$ cat config.mk
export PLATFORM = asap7
export DESIGN_NAME = alu_mc
export DESIGN_NICKNAME = d
export VERILOG_FILES = /design/src/rtl/alu_pkg.sv /design/src/rtl/alu_mul_iter.sv /design/src/rtl/alu_mc.sv
export SDC_FILE = /design/constraint.sdc
export NUM_CORES = 1
export LEC_CHECK = 0
export BUFFER_PORTS_ARGS = -buffer_cell BUFx3_ASAP7_75t_R
export CORE_UTILIZATION = 63
export CORNER = BC
export CTS_CLUSTER_SIZE = 10
export DETAILED_ROUTE_END_ITERATION = 10
export GPL_TIMING_DRIVEN = 0
export PLACE_DENSITY = 0.9
export SLEW_MARGIN = 20
export SYNTH_ARGS = -nofsm -noshare
export SYNTH_HDL_FRONTEND = slang
export SYNTH_SLANG_ARGS = --single-unit
$ cat constraint.sdc
# times in ps, capacitances in fF
create_clock -name clk -period 530 [get_ports clk]
set_input_delay 106 -clock clk [delete_from_list [all_inputs] [get_ports clk]]
set_output_delay 106 -clock clk [all_outputs]
set_load 0.5 [all_outputs]
$ cat src/rtl/alu_pkg.sv
// Shared types for the multi-cycle ALU: opcodes, flag bit positions
// within ALUFlags {N,Z,C,V}, and the controller state encoding.
package alu_pkg;

  typedef enum logic [2:0] {
    OP_ADD = 3'b000,
    OP_SUB = 3'b001,
    OP_AND = 3'b010,
    OP_ORR = 3'b011,
    OP_EOR = 3'b100,
    OP_LSL = 3'b101,
    OP_LSR = 3'b110,
    OP_MUL = 3'b111
  } alu_op_t;

  localparam int FLAG_N = 3;
  localparam int FLAG_Z = 2;
  localparam int FLAG_C = 1;
  localparam int FLAG_V = 0;

  typedef enum logic {
    ST_IDLE,
    ST_MULBUSY
  } alu_state_t;

endpackage

$ cat src/rtl/alu_mul_iter.sv
// Iterative shift-add multiplier, one partial product per cycle.
// Ports: clk, reset, start, a, b in; busy, done (pulse), product out.
module alu_mul_iter
  import alu_pkg::*;
#(
  parameter int WIDTH = 32
) (
  input  logic             clk,
  input  logic             reset,
  input  logic             start,
  input  logic [WIDTH-1:0] a,
  input  logic [WIDTH-1:0] b,
  output logic             busy,
  output logic             done,
  output logic [WIDTH-1:0] product
);

  localparam int CW = $clog2(WIDTH) + 1;

  logic [WIDTH-1:0] ma;
  logic [WIDTH-1:0] mb;
  logic [CW-1:0]    cnt;

  // Loaded on start; then exactly WIDTH add/shift steps. done is
  // raised on the edge that applies the final step.
  always_ff @(posedge clk) begin
    if (reset) begin
      busy    <= 1'b0;
      done    <= 1'b0;
      product <= '0;
      ma      <= '0;
      mb      <= '0;
      cnt     <= '0;
    end else begin
      done <= 1'b0;
      if (start && !busy) begin
        product <= '0;
        ma      <= a;
        mb      <= b;
        cnt     <= CW'(WIDTH);
        busy    <= 1'b1;
      end else if (busy) begin
        if (mb[0])
          product <= product + ma;
        ma  <= ma << 1;
        mb  <= mb >> 1;
        cnt <= cnt - CW'(1);
        if (cnt == CW'(1)) begin
          busy <= 1'b0;
          done <= 1'b1;
        end
      end
    end
  end

endmodule

$ cat src/rtl/alu_mc.sv
// Multi-cycle ALU: single-cycle ops pipelined one deep, MUL iterative.
// Ports: Start/InReady request, ALUControl/SrcA/SrcB in; ALUResult, ALUFlags, Done out.
module alu_mc
  import alu_pkg::*;
#(
  parameter int WIDTH = 32
) (
  input  logic             clk,
  input  logic             reset,
  input  logic             Start,
  output logic             InReady,
  input  logic [2:0]       ALUControl,
  input  logic [WIDTH-1:0] SrcA,
  input  logic [WIDTH-1:0] SrcB,
  output logic [WIDTH-1:0] ALUResult,
  output logic [3:0]       ALUFlags,
  output logic             Done
);

  localparam int SW = $clog2(WIDTH);
  localparam int MSB = WIDTH - 1;

  alu_state_t       state;
  alu_op_t          op_in;
  alu_op_t          op_q;
  logic [WIDTH-1:0] a_q;
  logic [WIDTH-1:0] b_q;
  logic             pend;

  logic             mul_start;
  logic             mul_busy;
  logic             mul_done;
  logic [WIDTH-1:0] mul_prod;

  logic [WIDTH-1:0] res;
  logic             c;
  logic             v;
  logic [WIDTH-1:0] bx;
  logic [SW-1:0]    sh;
  logic [3:0]       flags;

  assign op_in = alu_op_t'(ALUControl);

  assign mul_start = Start && (state == ST_IDLE)
                   && !mul_busy && (op_in == OP_MUL);

  alu_mul_iter #(
    .WIDTH (WIDTH)
  ) u_mul (
    .clk     (clk),
    .reset   (reset),
    .start   (mul_start),
    .a       (SrcA),
    .b       (SrcB),
    .busy    (mul_busy),
    .done    (mul_done),
    .product (mul_prod)
  );

  // Result of the captured single-cycle op. Extra bit on the
  // shifters catches the last bit shifted out (0 for amount 0).
  always_comb begin
    res = '0;
    c   = 1'b0;
    v   = 1'b0;
    bx  = (op_q == OP_SUB) ? ~b_q : b_q;
    sh  = b_q[SW-1:0];
    unique case (op_q)
      OP_ADD,
      OP_SUB: begin
        {c, res} = {1'b0, a_q} + {1'b0, bx}
                 + (WIDTH+1)'(op_q == OP_SUB);
        v = (a_q[MSB] == bx[MSB]) && (res[MSB] != a_q[MSB]);
      end
      OP_AND: res = a_q & b_q;
      OP_ORR: res = a_q | b_q;
      OP_EOR: res = a_q ^ b_q;
      OP_LSL: {c, res} = {1'b0, a_q} << sh;
      OP_LSR: {res, c} = {a_q, 1'b0} >> sh;
      OP_MUL: res = '0;
    endcase
    flags         = '0;
    flags[FLAG_N] = res[MSB];
    flags[FLAG_Z] = (res == '0);
    flags[FLAG_C] = c;
    flags[FLAG_V] = v;
  end

  always_ff @(posedge clk) begin
    if (reset) begin
      state     <= ST_IDLE;
      InReady   <= 1'b1;
      ALUResult <= '0;
      ALUFlags  <= '0;
      Done      <= 1'b0;
      pend      <= 1'b0;
      op_q      <= OP_ADD;
      a_q       <= '0;
      b_q       <= '0;
    end else begin
      Done <= 1'b0;
      pend <= 1'b0;
      if (pend) begin
        ALUResult <= res;
        ALUFlags  <= flags;
        Done      <= 1'b1;
      end
      unique case (state)
        ST_IDLE: begin
          if (Start) begin
            op_q <= op_in;
            a_q  <= SrcA;
            b_q  <= SrcB;
            if (op_in == OP_MUL) begin
              state   <= ST_MULBUSY;
              InReady <= 1'b0;
            end else begin
              pend <= 1'b1;
            end
          end
        end
        ST_MULBUSY: begin
          if (mul_done) begin
            ALUResult <= mul_prod;
            ALUFlags  <= {mul_prod[MSB],
                          mul_prod == '0, 2'b00};
            Done      <= 1'b1;
            state     <= ST_IDLE;
            InReady   <= 1'b1;
          end
        end
      endcase
    end
  end

endmodule

# Word level (Yosys, flattened, before mapping)
# Index checks and enable logic that the tools add are counted.
[op_classes]
bitwise = 7
n_reduce_logical = 17
mux = 32
shifts = 2
eq_ne = 14
div_mod_pow = 0
n_mul = 0
add_sub_neg = 4
magnitude_cmp = 0
[op_table]
columns = ["op", "n"]
rows = [
  ["32-bit 2-to-1 mux", 8],
  ["32-bit one-hot mux with 7 select lines", 1],
  ["32-bit zero test", 2],
  ["32-bit by 32-bit adder with 33-bit output", 1],
  ["33-bit by 1-bit adder with 33-bit output", 1],
  ["32-bit by 5-bit << shifter with 33-bit output", 1],
  ["33-bit by 5-bit >> shifter with 33-bit output", 1],
  ["32-bit adder", 1],
  ["32-bit bitwise AND", 1],
  ["32-bit inverter", 1],
  ["32-bit bitwise OR", 1],
  ["32-bit XOR", 1],
  ["3-bit equality test, second input constant", 5],
  ["1-bit 2-to-1 mux", 15],
  ["4-bit 2-to-1 mux", 3],
  ["6-bit 2-to-1 mux", 2],
  ["3-bit by 2-bit equality test with 1-bit output, second input constant", 2],
  ["6-bit by 1-bit equality test with 1-bit output, second input constant", 1],
  ["3-bit OR reduction", 2],
  ["6-bit by 1-bit subtractor with 6-bit output, second input constant", 1],
  ["1-bit logical AND", 5],
  ["2-bit by 1-bit != test with 1-bit output, second input constant", 2],
  ["1-bit one-hot mux with 2 select lines", 2],
  ["2-bit AND reduction", 2],
  ["other kinds (11)", 14],
]
[totals]
in_bits = 70
out_inout_bits = 38
latchBits = 0
romBits = 0
memories = 0
word_cells = 92
mem_bits_rw = 0
regBits = 211

# Longest topological paths before layout
[depth]
word_depth = 10
depth_mapped = 18
ltp_nobuf = 16

# By module
# Synthesis repeated with hierarchy kept, for this count alone.
[unflattened]
cells_unflattened = 2735
area_unflattened_um2 = 327.234
[by_module_without_submodules]
columns = ["mod", "n_inst", "area_per_inst_um2", "cells_each", "seq_area_each_um2"]
rows = [
  ["alu_mc", 1, 213.451, 1865, 30.910],
  ["alu_mul_iter", 1, 113.782, 870, 30.326],
]

# Least setup slack after synthesis
# OpenSTA, ideal clock, no wires.
[synth_path]
path_type = "reg2reg"
from = "register op_q[1]"
to = "register ALUFlags[2]"
synth_period_minus_slack_ps = 459.9
path_buffers = 3
arrival_time_ps = 444.5
path_stages_with_launch = 18
setup_ps = 15.4
slack_ps = 70.1
t_required_ps = 514.6
path_cell_list = "DFFHQNx1 -> AND2x4 -> AND2x4 -> BUFx3 -> BUFx3 -> BUFx2 -> XNOR2x2 -> FAx1 -> XNOR2x2 -> XNOR2x2 -> OA222x2 -> AND2x2 -> AND3x1 -> AND5x1 -> AND5x1 -> AND5x1 -> AND5x1 -> AO32x1"
[synth_via]
elab_chain_cells = 9
elab_cells_between_ends = 17
classes_between = "2 x add/sub; 7 x eq/ne; 5 x mux; 3 x reduce/logical"
[synth_rtl]
columns = ["element", "line_no", "source"]
rows = [
  ["start, declared", "alu_mc.sv:25", "alu_op_t op_q;"],
  ["start signal, assigned", "alu_mc.sv:111", "op_q <= op_in;"],
  ["3-bit by 1-bit equality test with 1-bit output", "alu_mc.sv:66, alu_mc.sv:68, alu_mc.sv:72", ""],
  ["32-bit 2-to-1 mux", "alu_mc.sv:66", "bx = (op_q == OP_SUB) ? ~b_q : b_q;"],
  ["32-bit by 32-bit adder with 33-bit output", "alu_mc.sv:71", "{c, res} = {1'b0, a_q} + {1'b0, bx}"],
  ["33-bit by 1-bit adder with 33-bit output", "alu_mc.sv:72", "+ (WIDTH+1)'(op_q == OP_SUB);"],
  ["32-bit one-hot mux with 7 select lines (*)", "alu_mc.sv:68", "unique case (op_q)"],
  ["32-bit zero test (*)", "alu_mc.sv:84", "flags[FLAG_Z] = (res == '0);"],
  ["4-bit 2-to-1 mux (*)", "alu_mc.sv:103", "if (pend) begin"],
  ["4-bit 2-to-1 mux", "alu_mc.sv:123", "if (mul_done) begin"],
  ["4-bit 2-to-1 mux (*)", "alu_mc.sv:108", "unique case (state)"],
  ["end signal, assigned", "alu_mc.sv:105", "ALUFlags <= flags;"],
  ["end signal, assigned", "alu_mc.sv:125", "ALUFlags <= {mul_prod[MSB],"],
  ["end, declared", "alu_mc.sv:16", "output logic [3:0] ALUFlags,"],
]
# Mark *: on every way between the ends. The rest lies on a longest branch, timed or not.
# A chain may end at the register's enable or synchronous reset.

# Final worst setup path
[layout_path]
from = "register b_q[1]"
to = "register ALUFlags[2]"
[layout_via]
elab_chain_cells = 9
elab_cells_between_ends = 14
classes_between = "2 x add/sub; 2 x shift; 5 x mux; 4 x bitwise; 1 x reduce/logical"
[layout_rtl]
columns = ["element", "line_no", "source"]
rows = [
  ["start, declared", "alu_mc.sv:27", "logic [WIDTH-1:0] b_q;"],
  ["start signal, assigned", "alu_mc.sv:113", "b_q <= SrcB;"],
  ["32-bit inverter", "alu_mc.sv:66", ""],
  ["32-bit 2-to-1 mux", "alu_mc.sv:66", ""],
  ["32-bit by 32-bit adder with 33-bit output", "alu_mc.sv:71", ""],
  ["33-bit by 1-bit adder with 33-bit output", "alu_mc.sv:72", ""],
  ["32-bit one-hot mux with 7 select lines (*)", "alu_mc.sv:68", ""],
  ["32-bit zero test (*)", "alu_mc.sv:84", ""],
  ["4-bit 2-to-1 mux (*)", "alu_mc.sv:103", ""],
  ["4-bit 2-to-1 mux", "alu_mc.sv:123", ""],
  ["4-bit 2-to-1 mux (*)", "alu_mc.sv:108", ""],
]
# Marked as above.

==> run metrics <==
register area share after synthesis=20.15%; CTS tree=done; sequential power share=29.7%; syn nets=2653; number of global-route vias before repair=24042; minimum clock period=514.8 ps; crit path max fanout=10; Commonest cells post-synth=OA211x2, BUFx2, DFFHQNx1, AO21x1, NAND2x1; DP Cell Count=2848; most common cell in the netlist=OA211x2; CTS max path bufs=3; core area=479.5 um^2; Final Slew Violations=0; post-synth cell types=46; DR WL M4=1965 um; Async SR Flop Fraction=0%; Post-DP HPWL=7706 um; Top Ports=108; CTS Sinks=210; highest metal layer with signal wires=M7; maxcap violations=0; crit-path max cell delay=39 ps; drt pass-1 iters=5; fillcell total=2366; PostCTS Resize Cnt=0; H-tree depth=1; routability cong.=0.7834; Finished Layout Cells=2873; Gate power share=41.8%; Top FF cell, synth=DFFHQNx1; CTS Hold Bufs=0; Setup Buffers After CTS=0; TritonCTS Buffers=24; Post-layout nets=2785; most frequent CP cell=AND5x1; initial core utilization=63.38%; routed vias/inst=9.761; Synth Register Bits=210; largest net degree at the start of global routing=12; Max Clock Freq=1943 MHz; Die Wd=23.96 um; top cell family by delay on the critical path=simple AND/OR/NAND/NOR gates; CP cell instances=INVx1 -> BUFx3 -> BUFx2 -> BUFx2 -> BUFx2 -> XNOR2x2 -> FAx1 -> XNOR2x2 -> XNOR2x2 -> OA222x2 -> AND2x2 -> AND3x1 -> AND5x1 -> AND5x1 -> AND5x1 -> AND5x1 -> AO32x1; Crit Path Category=register to register; Sw Ratio=34.01%; routed wire length=9759 um; Crit. End Element=register; setup tns final=0 ps; CTS clock-pin slew for the worst setup and hold paths=9 ps; status=completed; share of cells above drive strength 1=49.65%; hold slack=38.47 ps; Die H=23.96 um; first-pass GRT wire length=13920 um; M3 Routed Length=4288 um; Final Cycle Share=97.13%; Final Skew=6.676 ps; slowest stage cell, crit path=DFFHQNx1; Yosys top cell by area=DFFHQNx1; total grt overflow=0; PwrDens=7008 nW/um^2; P_int=1505 uW; # diodes=0; final antenna-violating net count=0; Sw Pwr=775.7 uW; number of core rows=81; Die ar.=574.2 um^2; port bufs=106; number of DRC markers in iteration 0=895; Worst-Margin Slew=84.12 ps; synth warn=1; root buffer cell=BUFx8; Post-Syn Area=303.9 um^2; Max IR drop VDD=0.003236 V; drt drc=0; Post-Synthesis Cells=2580; Critical Path AT=572 ps; RSZ-0062 raised after global routing=false; Power, Total=2281 uW; gr usage total=19.30%; worst hold path class=register to register; drt wl/cell=3.397 um; Leak=0.2266 uW; Mapped Avg Cell Area=0.1178 um^2; Final Hold Vio Count=0; design area=325.5 um^2; Worst Setup Start Kind=register; CP Buf/Inv Count=5; top-area cell type share of the netlist area=20.15%; CP Data Required Time=587 ps; Setup-failing EPs final=0; via count=28043; clock power share=28.5%; synth-to-layout area growth=7.101%; later-pin clock latency in the skew report=70 ps; Synth area leaders=DFFHQNx1, OA211x2, OA21x2; max_slew headroom=73.71%; Placed Instance Area=317.9 um^2; DRT M2 WL=2739 um
## metal layers
metal,vias up,global-route usage (%)
M6,10,0.03197
M4,660,8.717
M7,-,0.6581
M5,62,7.518
M3,3533,36.60
M2,14270,41.69
M1,9508,-
## power groups by stage
stage / clock network (uW) / registers [uW] / logic, uW
2_1_floorplan: 0 / 684 / 770
3_3_place_gp: 0 / 689 / 913
3_5_place_dp: 0 / 690 / 922
4_1_cts: 648 / 676 / 926
5_1_grt: 669 / 677 / 962
6_report: 651 / 677 / 953
## path summary, 6_finish.rpt
| kind | from | depth (start not counted) | slack, ps | to |
|---|---|---|---|---|
| hold / removal | InReady | 1 | 38 | InReady |
| setup reg to reg | b_q[1] | 17 | 15 | ALUFlags[2] |
| hold reg to reg | InReady | 1 | 38 | InReady |
| setup / recovery | b_q[1] | 17 | 15 | ALUFlags[2] |
## area by class of cell
cell class	instances	area (um^2)	share of cell area [%]
timing repair buffer	106	9.273	2.849
clock buffer	25	7.582	2.330
buffer	274	20.65	6.344
sequential	210	61.24	18.82
tap	162	4.724	1.451
multi-input combinational	1951	215.6	66.26
inverter	145	6.357	1.953
## state kept, by name (all words and copies together), names as in the netlist
register	cells
ALUFlags	3
u_mul.mb	32
state	1
op_q	3
u_mul.product	32
InReady	1
u_mul.busy	1
b_q	32
pend	1
ALUResult	32
u_mul.done	1
u_mul.cnt	6
Done	1
a_q	32
u_mul.ma	32
## placed cells by master (no fill, tap or decap), types with 80 or more instances in the layout
cell type,instances
BUFx3,124
OR2x2,132
XNOR2x2,100
AOI211x1,87
BUFx2,250
OA211x2,262
AND3x1,81
NAND2x1,182
AND2x2,121
OA21x2,179
OR3x1,104
INVx1,144
NOR2x1,80
AO21x1,186
DFFHQNx1,210
## through the flow
stage	util [%]	setup WS [ps]
after floorplan	-	70.12
after global placement	66.30	30.93
after detailed placement	66.30	28.42
after CTS	67.88	24.51
after global routing	67.88	13.69
final	67.88	15.21
## kinds of logic (layout without fill, tap and decap cells)
family / count (synthesis) / in the layout / synth area share [%]
flip-flops: 210 / 210 / 20.15
AO/OA/AOI/OAI: 957 / 957 / 37.17
buffers and inverters: 419 / 550 / 8.886
adder cells (fa/ha/maj): 56 / 56 / 2.490
XOR/XNOR: 145 / 145 / 7.653
AND/OR/NAND/NOR: 793 / 793 / 23.64
Power figures use the tool's default switching activity.
